===== src/rtl/vend_ctrl.sv =====
// vend_ctrl: coin-operated vending controller with credit, per-item stock and change return
module vend_ctrl #(
  parameter int CREDIT_W   = 6,
  parameter int PRICE_0    = 3,
  parameter int PRICE_1    = 4,
  parameter int PRICE_2    = 5,
  parameter int PRICE_3    = 6,
  parameter int STOCK_W    = 4,
  parameter int STOCK_INIT = 8
) (
  input  logic                clk,
  input  logic                reset,
  input  logic [1:0]          coin,
  input  logic [1:0]          sel,
  input  logic                buy,
  input  logic                restock,
  output logic                drink,
  output logic [1:0]          item,
  output logic [1:0]          back,
  output logic                reject,
  output logic                busy,
  output logic [CREDIT_W-1:0] credit,
  output logic [3:0]          sold_out
);
  typedef enum logic [1:0] {IDLE, VEND, CHANGE} state_t;
  localparam int CW1 = CREDIT_W + 1;
  state_t state_q, state_d;
  logic [CREDIT_W-1:0] credit_q, credit_d;
  logic [STOCK_W-1:0] stock_q [4];
  logic [STOCK_W-1:0] stock_d [4];
  logic [1:0] item_q, item_d;
  logic reject_q, reject_d;
  logic [CW1-1:0] sum, price;
  logic ge2;
  // One extra bit on the sum exposes credit overflow instead of wrapping
  assign sum = {1'b0, credit_q} + CW1'(coin);
  assign ge2 = |credit_q[CREDIT_W-1:1];
  // Price of the currently selected item
  always_comb begin
    price = sel == 2'd0 ? CW1'(PRICE_0) :
            sel == 2'd1 ? CW1'(PRICE_1) :
            sel == 2'd2 ? CW1'(PRICE_2) : CW1'(PRICE_3);
  end
  // Next-state logic: coin/buy handling in IDLE, one-cycle vend, change payout
  always_comb begin
    state_d  = state_q;
    credit_d = credit_q;
    stock_d  = stock_q;
    item_d   = item_q;
    reject_d = 1'b0;
    if (state_q == IDLE) begin
      if (coin == 2'b11) begin
        state_d = |credit_q ? CHANGE : IDLE;
      end else if (coin != 2'b00) begin
        reject_d = sum[CREDIT_W];
        credit_d = sum[CREDIT_W] ? credit_q : sum[CREDIT_W-1:0];
      end else if (buy) begin
        if ({1'b0, credit_q} >= price && |stock_q[sel]) begin
          credit_d     = credit_q - price[CREDIT_W-1:0];
          stock_d[sel] = stock_q[sel] - STOCK_W'(1);
          item_d       = sel;
          state_d      = VEND;
        end else begin
          reject_d = 1'b1;
        end
      end
    end else begin
      reject_d = |coin;
      if (state_q == VEND) begin
        state_d = |credit_q ? CHANGE : IDLE;
      end else begin
        credit_d = credit_q - (ge2 ? CREDIT_W'(2) : CREDIT_W'(1));
        state_d  = credit_d == '0 ? IDLE : CHANGE;
      end
    end
    if (restock) for (int i = 0; i < 4; i++) stock_d[i] = STOCK_W'(STOCK_INIT);
  end
  // State, credit, stock and pulse registers
  always_ff @(posedge clk or posedge reset) begin
    if (reset) begin
      state_q  <= IDLE;
      credit_q <= '0;
      item_q   <= '0;
      reject_q <= 1'b0;
      for (int i = 0; i < 4; i++) stock_q[i] <= STOCK_W'(STOCK_INIT);
    end else begin
      state_q  <= state_d;
      credit_q <= credit_d;
      item_q   <= item_d;
      reject_q <= reject_d;
      stock_q  <= stock_d;
    end
  end
  // Moore outputs decoded from registered state
  always_comb begin
    drink  = state_q == VEND;
    item   = state_q == VEND ? item_q : 2'b00;
    back   = state_q == CHANGE ? (ge2 ? 2'b10 : 2'b01) : 2'b00;
    reject = reject_q;
    busy   = state_q != IDLE;
    credit = credit_q;
    for (int i = 0; i < 4; i++) sold_out[i] = stock_q[i] == '0;
  end
endmodule


===== config.mk =====
export PLATFORM = asap7
export DESIGN_NAME = vend_ctrl
export DESIGN_NICKNAME = d
export VERILOG_FILES = /design/src/rtl/vend_ctrl.sv
export SDC_FILE = /design/constraint.sdc
export NUM_CORES = 1
export LEC_CHECK = 0
export BUFFER_PORTS_ARGS = -buffer_cell BUFx2_ASAP7_75t_R
export CAP_MARGIN = 40
export CORE_MARGIN = 1.5
export CORE_UTILIZATION = 57
export CORNER = WC
export CTS_BUF_LIST = BUFx4_ASAP7_75t_R
export DETAILED_ROUTE_END_ITERATION = 7
export PLACE_DENSITY = 0.89
export SLEW_MARGIN = 20
export SYNTH_ARGS = -nofsm -noshare
export SYNTH_HDL_FRONTEND = slang
export SYNTH_SLANG_ARGS = --single-unit

===== constraint.sdc =====
# times in ps, capacitances in fF
create_clock -name clk -period 1930 [get_ports clk]
set_input_delay 482.5 -clock clk [delete_from_list [all_inputs] [get_ports clk]]
set_output_delay 482.5 -clock clk [all_outputs]
set_load 5 [all_outputs]

==> results of run 1 <==
cells in the final DEF, fill, tap and decap left out, drive strengths merged:
cell type,synthesis,final
FA,3,3
TIEHI,1,27
AOI211,12,12
AO22,2,2
MAJ,1,1
XOR2,2,2
BUF,20,28
XNOR2,4,4
AO21,24,24
OR5,1,1
AND3,17,17
OR2,4,4
NOR2,6,6
DFFASRHQN,27,27
AND5,1,1
AND2,5,5
OR4,3,3
OA21,6,6
AND4,7,7
NAND2,21,21
OAI22,1,1
AO32,2,2
INV,34,35
AOI21,11,11
OR3,3,3
AO211,1,1
OA211,20,20
OAI21,5,5
flip-flops by register name, indices dropped and copies added, names as in the netlist:
signal,flops
stock_q,16
credit,6
item_q,2
state_q,2
reject,1
worst paths after layout:
kind                            depth (start not counted)   startpoint  slack, ps           to
min in group asynchronous                               3        reset        464       reject
worst max-delay path                                    9       sel[0]        914   stock_q[8]
max in group asynchronous                               3        reset       1372   stock_q[3]
worst max register to register                          7    credit[1]       1247   stock_q[8]
worst min-delay path                                    1  stock_q[14]        100  stock_q[14]
worst min register to register                          1  stock_q[14]        100  stock_q[14]
per-stage QoR:
stage | total power, mW | setup slack, ps
5_1_grt | 0.0670 | 903
3_3_place_gp | 0.0581 | 854
2_1_floorplan | 0.0546 | 953
4_1_cts | 0.0647 | 926
6_report | 0.0647 | 914
3_5_place_dp | 0.0585 | 836
where the power goes:
group | switching (mW) | internal (mW)
registers | 0.00474 | 0.0143
logic | 0.0216 | 0.0174
clock network | 0.00390 | 0.00232
total | 0.0303 | 0.0341
routing by layer:
layer / up-vias / routed length (um) / global-route usage (%)
M7: - / 0 / 0
M3: 159 / 290 / 13.0
M5: 0 / 20 / 2.19
M2: 1277 / 211 / 15.6
M4: 22 / 71 / 1.39
M1: 881 / - / -
M6: 0 / 0 / 0
cell type report:
cell class | instances | area [sq um] | area share [%]
timing repair buffer | 25 | 1.82 | 5.27
sequential | 27 | 10.2 | 29.6
multi-input combinational | 162 | 17.9 | 51.8
tie | 27 | 1.18 | 3.41
inverter | 34 | 1.50 | 4.34
clock buffer | 3 | 0.306 | 0.885
clock inverter | 1 | 0.0583 | 0.169
tap | 54 | 1.57 | 4.55
cells by family (layout without fill, tap and decap cells):
| group | Yosys count | count (layout) | synth area share [%] |
|---|---|---|---|
| AO/OA/AOI/OAI | 84 | 84 | 31.3 |
| AND/OR/NAND/NOR | 68 | 68 | 19.8 |
| buffers and inverters | 54 | 63 | 10.8 |
| flip-flops | 27 | 27 | 32.4 |
| XOR/XNOR | 6 | 6 | 3.18 |
| adder cells (fa/ha/maj) | 4 | 4 | 2.35 |
| other | 1 | 27 | 0.138 |
worst reg2reg max path, stage delays in order (launching register included):
cell and delay (ps):
DFFASRHQNx1 147, INVx1 53, FAx1 97, NOR2x1 38
OR3x1 53, OA211x2 129, NAND2x1 85, OA211x2 55
==> flow_metrics.tcl, run 1 <==
set metrics [dict create \
    cts.repair.resized 0 \
    drive_above_1_share_pct 26.2 \
    clk_pin_slew_ps 43 \
    drv_cap 0 \
    clkLatencyLatePin_ps 80 \
    crit_family "simple AND/OR/NAND/NOR gates" \
    yosysUniqueCellTypes 35 \
    area_delta_synth_final_pct 9.41 \
    drc 0 \
    fin_crit_ps 1016 \
    gp_congestion 0.523 \
    final_cell_area_sq_um 34.6 \
    core-area_sq_um 53.9 \
    grt_pass1_vias 2090 \
    finalNonFillerCells 333 \
    arrival_ps 1070 \
    finalCoreUtilization_pct 64.2 \
    slew_violations 0 \
    fp.dieH_um 10.4 \
    max_slew_margin_pct 27.9 \
    power_leakage_nw 319 \
    crit_chain "BUFx2 -> INVx1 -> NAND2x1 -> FAx1 -> NOR2x1 -> OR3x1 -> OA211x2 -> NAND2x1 -> OA211x2" \
    worstSetupStartpointType "input port" \
    path_max_fanout 36 \
    htreeDepth 1 \
    seq_area_frac_synth_pct 32.4 \
    post-cts-setup-buffer-count 0 \
    cts.sinks 27 \
    ant_nets 0 \
    synth.top_cell.area_share_pct 32.4 \
    power_density_nw_per_um2 1870 \
    num_antenna_cells 0 \
    setup_tns_ps 0 \
    core.rowCount 27 \
    clock-root-buffer "BUFx4" \
    start_util_pct 58.6 \
    cts-hold-fix-buffers 0 \
    cp.required_ps 1984 \
    syn_area_per_cell_sq_um 0.130 \
    crit_type "in2reg" \
    whs_ps 99.5 \
    synthTopCellsByArea "DFFASRHQNx1 (32%), OA211x2 (7.4%), AOI211x1 (6.6%), AO21x1 (6.4%), NAND2x1 (5.3%)" \
    first_pass_iters 3 \
    vias 2339 \
    fin_crit_sh_pct 52.6 \
    synthCells 244 \
    fin_nets 291 \
    synth_most_common_cell "INVx1" \
    gr-total-overflow 0 \
    io_pins 25 \
    drtIter0Drc 66 \
    track_usage_pct 6.62 \
    syn_area_sq_um 31.6 \
    grt_max_degree 37 \
    ys.flop_type "DFFASRHQNx1" \
    status "finished, final reports clean" \
    clock_path_buffers 2 \
    dpl.cell_count 329 \
    clock.fmax_mhz 984 \
    max-vdd-ir-drop_mv 0.508 \
    die_area_sq_um 109 \
    wl_per_cell_um 1.78 \
    die_x_um 10.4 \
    synth-seq-cells 27 \
    setup.worst_path.end_class "flop" \
    crit_buf_inv 2 \
    hold_viol_final 0 \
    numCtsBuffers 3 \
    max_stage_delay_ps 129 \
    dpl_cell_area_sq_um 34.2 \
    grt_pass1_wl_um 972 \
    async_reset_ff_share_pct 100 \
    slowest_stage "OA211x2" \
    port-buffer-count 24 \
    setup_violations 0 \
    ys_top_cells_by_count "INVx1 (33), DFFASRHQNx1 (27), AO21x1 (23)" \
    cts_tree "done" \
    nFillCells 291 \
    hold_class "reg2reg" \
    yosys_warnings 1 \
    worst_pin_slew_ps 231 \
    via_per_inst 7.02 \
    place_hpwl_um 462 \
    fin_skew_ps 4.84 \
    synth_top_area_cell "DFFASRHQNx1" \
    rsz0062_at_grt "false" \
    wirelength_um 594 \
]
Power figures use the tool's default switching activity.
==> inputs of run 2 (changes only) <==
clock period = 1060 ps   (was 1930 ps; I/O delays follow)
==> flow_metrics.tcl, run 2 (synthesis gave the netlist of run 1 again) <==
set metrics [dict create \
    status "finished, final reports clean" \
    largest_register_ffs 16 \
    max_stage_delay_ps 128 \
    path_max_fanout 36 \
    use_m4_pct 1.24 \
    worst_pin_slew_ps 227 \
    cp.required_ps 1114 \
    io_pins 25 \
    finalNonFillerCells 333 \
    grt_max_degree 37 \
    ant_nets 0 \
    dpl.cell_count 329 \
    core-area_sq_um 53.9 \
    vias 2327 \
    finalPower_uw 117 \
    power_density_nw_per_um2 3400 \
    drc 0 \
    fin_crit_ps 791 \
    top_register "stock_q" \
    max_slew_margin_pct 28.9 \
    num_antenna_cells 0 \
    start_util_pct 58.6 \
    layout_common_cells "INVx1 (33), DFFASRHQNx1 (27), TIEHIx1 (27), BUFx2 (25), AO21x1 (23)" \
    gr-total-overflow 0 \
    track_usage_pct 6.63 \
    dp_slack_ps 187 \
    final_common_cell "INVx1" \
    clk_pin_slew_ps 43 \
    setup_violations 0 \
    slew_violations 0 \
    port-buffer-count 24 \
    grt_pass1_vias 2092 \
    worstSetupStartpointType "input port" \
    rsz0062_at_grt "false" \
    setup_tns_ps 0 \
    post-cts-setup-buffer-count 0 \
    setup.worst_path.end_class "flop" \
    cts-hold-fix-buffers 0 \
    crit_type "in2reg" \
    fin_nets 291 \
    grt_use_m3_pct 12.8 \
    wirelength_um 589 \
    finalCoreUtilization_pct 64.2 \
    cts.sinks 27 \
    whs_ps 98.7 \
    cts.repair.resized 0 \
    wl_per_cell_um 1.77 \
    fp.dieH_um 10.4 \
    dpl_cell_area_sq_um 34.2 \
    drtIter0Drc 59 \
    grt_pass1_wl_um 979 \
    crit_chain "BUFx2 -> INVx1 -> NAND2x1 -> FAx1 -> NOR2x1 -> OR3x1 -> OA211x2 -> NAND2x1 -> OA211x2" \
    drv_cap 0 \
    power_leakage_nw 319 \
    die_area_sq_um 109 \
    drive_above_1_share_pct 26.2 \
    via_per_inst 6.99 \
    nFillCells 309 \
    clock_path_buffers 2 \
    clock.fmax_mhz 1260 \
    max-vdd-ir-drop_mv 0.878 \
    clkLatencyLatePin_ps 79 \
    htreeDepth 1 \
    area_delta_synth_final_pct 9.41 \
    setup_slack_ps 269 \
    slowest_stage "OA211x2" \
    die_x_um 10.4 \
    first_pass_iters 4 \
    clock-root-buffer "BUFx4" \
    cts_tree "done" \
    gp_congestion 0.523 \
    hold_viol_final 0 \
    place_hpwl_um 456 \
    fin_crit_sh_pct 74.6 \
    arrival_ps 845 \
    fin_skew_ps 4.92 \
    grt-busiest-layer "M2" \
    numCtsBuffers 3 \
    core.rowCount 27 \
    grtUsagem2_pct 16.3 \
    hold_class "reg2reg" \
    final_cell_area_sq_um 34.6 \
]
[run 2: final timing paths]
path / start / endpoint / slack, ps / cells after the start
min: stock_q[13] / stock_q[13] / 99 / 1
max: sel[0] / stock_q[8] / 269 / 9
max reg2reg: credit[1] / stock_q[8] / 385 / 7
min reg2reg: stock_q[13] / stock_q[13] / 99 / 1
min in group asynchronous: reset / stock_q[14] / 248 / 3
max in group asynchronous: reset / stock_q[3] / 720 / 3
[run 2: cell type report]
class	count	area (sq um)	area share [%]
Tie cell	27	1.18	3.41
Clock inverter	1	0.0583	0.169
Multi-Input combinational cell	162	17.9	51.8
Inverter	34	1.50	4.34
Tap cell	54	1.57	4.55
Timing Repair Buffer	25	1.82	5.27
Sequential cell	27	10.2	29.6
Clock buffer	3	0.306	0.885
[run 2: power by group]
part	internal [mW]	switching [mW]	total [mW]	leakage, nW
Combinational	0.0317	0.0393	0.0713	254
Clock	0.00423	0.00715	0.0114	5.66
Sequential	0.0261	0.00865	0.0348	59.8
Total	0.0620	0.0551	0.117	319
[run 2: per-layer routing]
metal | wire, um | up-vias | share of wire (%)
M7 | 0 | - | 0
M4 | 71 | 21 | 12
M5 | 16 | 0 | 2.7
M1 | - | 881 | -
M2 | 214 | 1259 | 36
M3 | 287 | 166 | 49
M6 | 0 | 0 | 0
[run 2: critical path, delay by kind of cell]
| family | cells | cell delay [ps] |
|---|---|---|
| and+or+nand+nor | 4 | 188 |
| AOI/OAI and AO/OA | 2 | 184 |
| buffers and inverters | 2 | 109 |
| adders and majority gates | 1 | 86 |
==> inputs of run 3 (changes only) <==
ABC_AREA = 1   (was not set)
clock period = 740 ps   (was 1060 ps; I/O delays follow)
==> flow_metrics.tcl, run 3 <==
set metrics [dict create \
    num_antenna_cells 0 \
    grt_max_degree 28 \
    first_pass_iters 3 \
    fin_skew_ps 6.99 \
    ys.flop_type "DFFASRHQNx1" \
    core-area_sq_um 58.0 \
    setup.worst_path.end_class "output pin" \
    setup.worst_path.end "back[0]" \
    core.rowCount 28 \
    hold_viol_final 0 \
    setup_violations 0 \
    fin_crit_ps 664 \
    htreeDepth 1 \
    track_usage_pct 6.80 \
    seq_area_frac_synth_pct 30.2 \
    port-buffer-count 24 \
    cp.required_ps 555 \
    top_register "stock_q" \
    clock-root-buffer "BUFx4" \
    setup_slack_ps 75.8 \
    max-vdd-ir-drop_mv 1.29 \
    syn_area_per_cell_sq_um 0.132 \
    worstSetupStartpointType "flop" \
    dp_slack_ps 17.5 \
    wirelength_um 607 \
    start_util_pct 58.5 \
    die_area_sq_um 115 \
    vias 2366 \
    ys_top_cells_by_count "OAI21x1 (35), INVx1 (30), NOR2x1 (30)" \
    wl_per_cell_um 1.68 \
    dr_wl_m3_um 318 \
    clk_pin_slew_ps 46 \
    clkLatencyLatePin_ps 81 \
    cts-hold-fix-buffers 0 \
    area_delta_synth_final_pct 11.2 \
    drive_above_1_share_pct 23.0 \
    path_max_fanout 6 \
    gp_congestion 0.540 \
    via_per_inst 6.55 \
    clock.fmax_mhz 1510 \
    arrival_ps 479 \
    power_density_nw_per_um2 4900 \
    clock_path_buffers 2 \
    cts.repair.resized 0 \
    route.m4.wl_um 58 \
    reg2reg_to "credit[4]" \
    layout_common_cells "OAI21x1 (35), NOR2x1 (30), INVx1 (29), BUFx2 (29)" \
    synth-seq-cells 27 \
    ant_nets 0 \
    largest_register_ffs 16 \
    fin_nets 317 \
    reg2regPathDepth 11 \
    io_pins 25 \
    grt_pass1_wl_um 992 \
    slew_violations 0 \
    hold_class "reg2reg" \
    power_leakage_nw 350 \
    drtIter0Drc 51 \
    r2r-start "credit[0]" \
    syn_area_sq_um 33.9 \
    grt_pass1_vias 2154 \
    post-cts-setup-buffer-count 0 \
    numCtsBuffers 3 \
    fp.dieH_um 10.7 \
    yosysUniqueCellTypes 33 \
    synthCells 257 \
    gr-total-overflow 0 \
    async_reset_ff_share_pct 100 \
    fin_crit_sh_pct 89.8 \
    worst_pin_slew_ps 194 \
    yosys_warnings 1 \
    rsz0062_at_grt "false" \
    drc 0 \
    status "finished, final reports clean" \
    synthTopCellsByArea "DFFASRHQNx1 (30%), OAI21x1 (12%), NOR2x1 (7.7%), NAND3x1 (6.6%), NAND2x1 (6.4%)" \
    cts_tree "done" \
    wl_m2_um 214 \
    place_hpwl_um 507 \
    cp-startpoint "credit[1]" \
    max_slew_margin_pct 39.2 \
    nFillCells 302 \
    synth.top_cell.area_share_pct 30.2 \
    crit_type "reg2out" \
    synth_top_area_cell "DFFASRHQNx1" \
    final_common_cell "OAI21x1" \
    synth_most_common_cell "OAI21x1" \
    drv_cap 0 \
    cts.sinks 27 \
    setup_tns_ps 0 \
    r2r_slack_ps 105 \
    die_x_um 10.7 \
]
[run 3: per-layer routing]
metal	vias up	GRT usage [%]	part of all wire (%)
M7	-	0	0
M6	0	0	0
M5	0	1.41	2.6
M4	21	1.69	9.6
M3	146	14.5	52
M2	1302	15.1	35
M1	897	-	-
[run 3: kinds of logic after synthesis]
logic type               count (synthesis)  synth area share (%)
AND/OR/NAND/NOR                        104                  32.7
AO/OA/AOI/OAI                           71                  23.2
buffers and inverters                   45                  9.16
flip-flops                              27                  30.2
XOR/XNOR                                 6                  2.84
adder cells (fa/ha/maj)                  3                  1.81
other                                    1                 0.129
[run 3: report_power, final]
| part | total, mW | switching [mW] | internal, mW |
|---|---|---|---|
| sequential | 0.0479 | 0.0113 | 0.0366 |
| combinational | 0.120 | 0.0723 | 0.0475 |
| clock | 0.0169 | 0.0106 | 0.00633 |
[run 3: worst min-delay path by stage]
stage / from / to / slack (ps) / cells after the start
final: stock_q[5] / stock_q[5] / 91 / 1
after global routing: stock_q[5] / stock_q[5] / 94 / 1
after CTS: stock_q[5] / stock_q[5] / 91 / 1
after detailed placement: stock_q[5] / stock_q[5] / 92 / 1
after global placement: stock_q[13] / stock_q[13] / 90 / 1
after floorplan: stock_q[0] / stock_q[0] / 86 / 1
[run 3: layout make-up]
| cell class | count | area, sq um | share of cell area, % |
|---|---|---|---|
| Multi-Input combinational cell | 184 | 20.5 | 54.4 |
| Sequential cell | 27 | 10.2 | 27.1 |
| Timing Repair Buffer | 29 | 2.11 | 5.61 |
| Tap cell | 56 | 1.63 | 4.33 |
| Inverter | 34 | 1.62 | 4.29 |
| Tie cell | 27 | 1.18 | 3.13 |
| Clock buffer | 3 | 0.306 | 0.812 |
| Clock inverter | 1 | 0.0875 | 0.232 |
[run 3: metrics by stage]
stage	hold slack [ps]	std cells	total power [mW]	cell area, sq um	utilization [%]
2_1_floorplan	86.1	283	0.156	35.1	-
3_3_place_gp	90.0	357	0.167	37.3	64.4
3_5_place_dp	91.6	357	0.169	37.3	64.4
4_1_cts	90.9	361	0.185	37.7	65.0
5_1_grt	93.9	361	0.192	37.7	65.0
6_report	91.3	361	0.185	37.7	65.0
[run 3: worst max-delay path, cell delays in order, from the launching register on]
cell         delay [ps]
DFFASRHQNx1         138
INVx1                58
OR3x1                66
NOR2x1               46
AND3x1               48
BUFx2                42
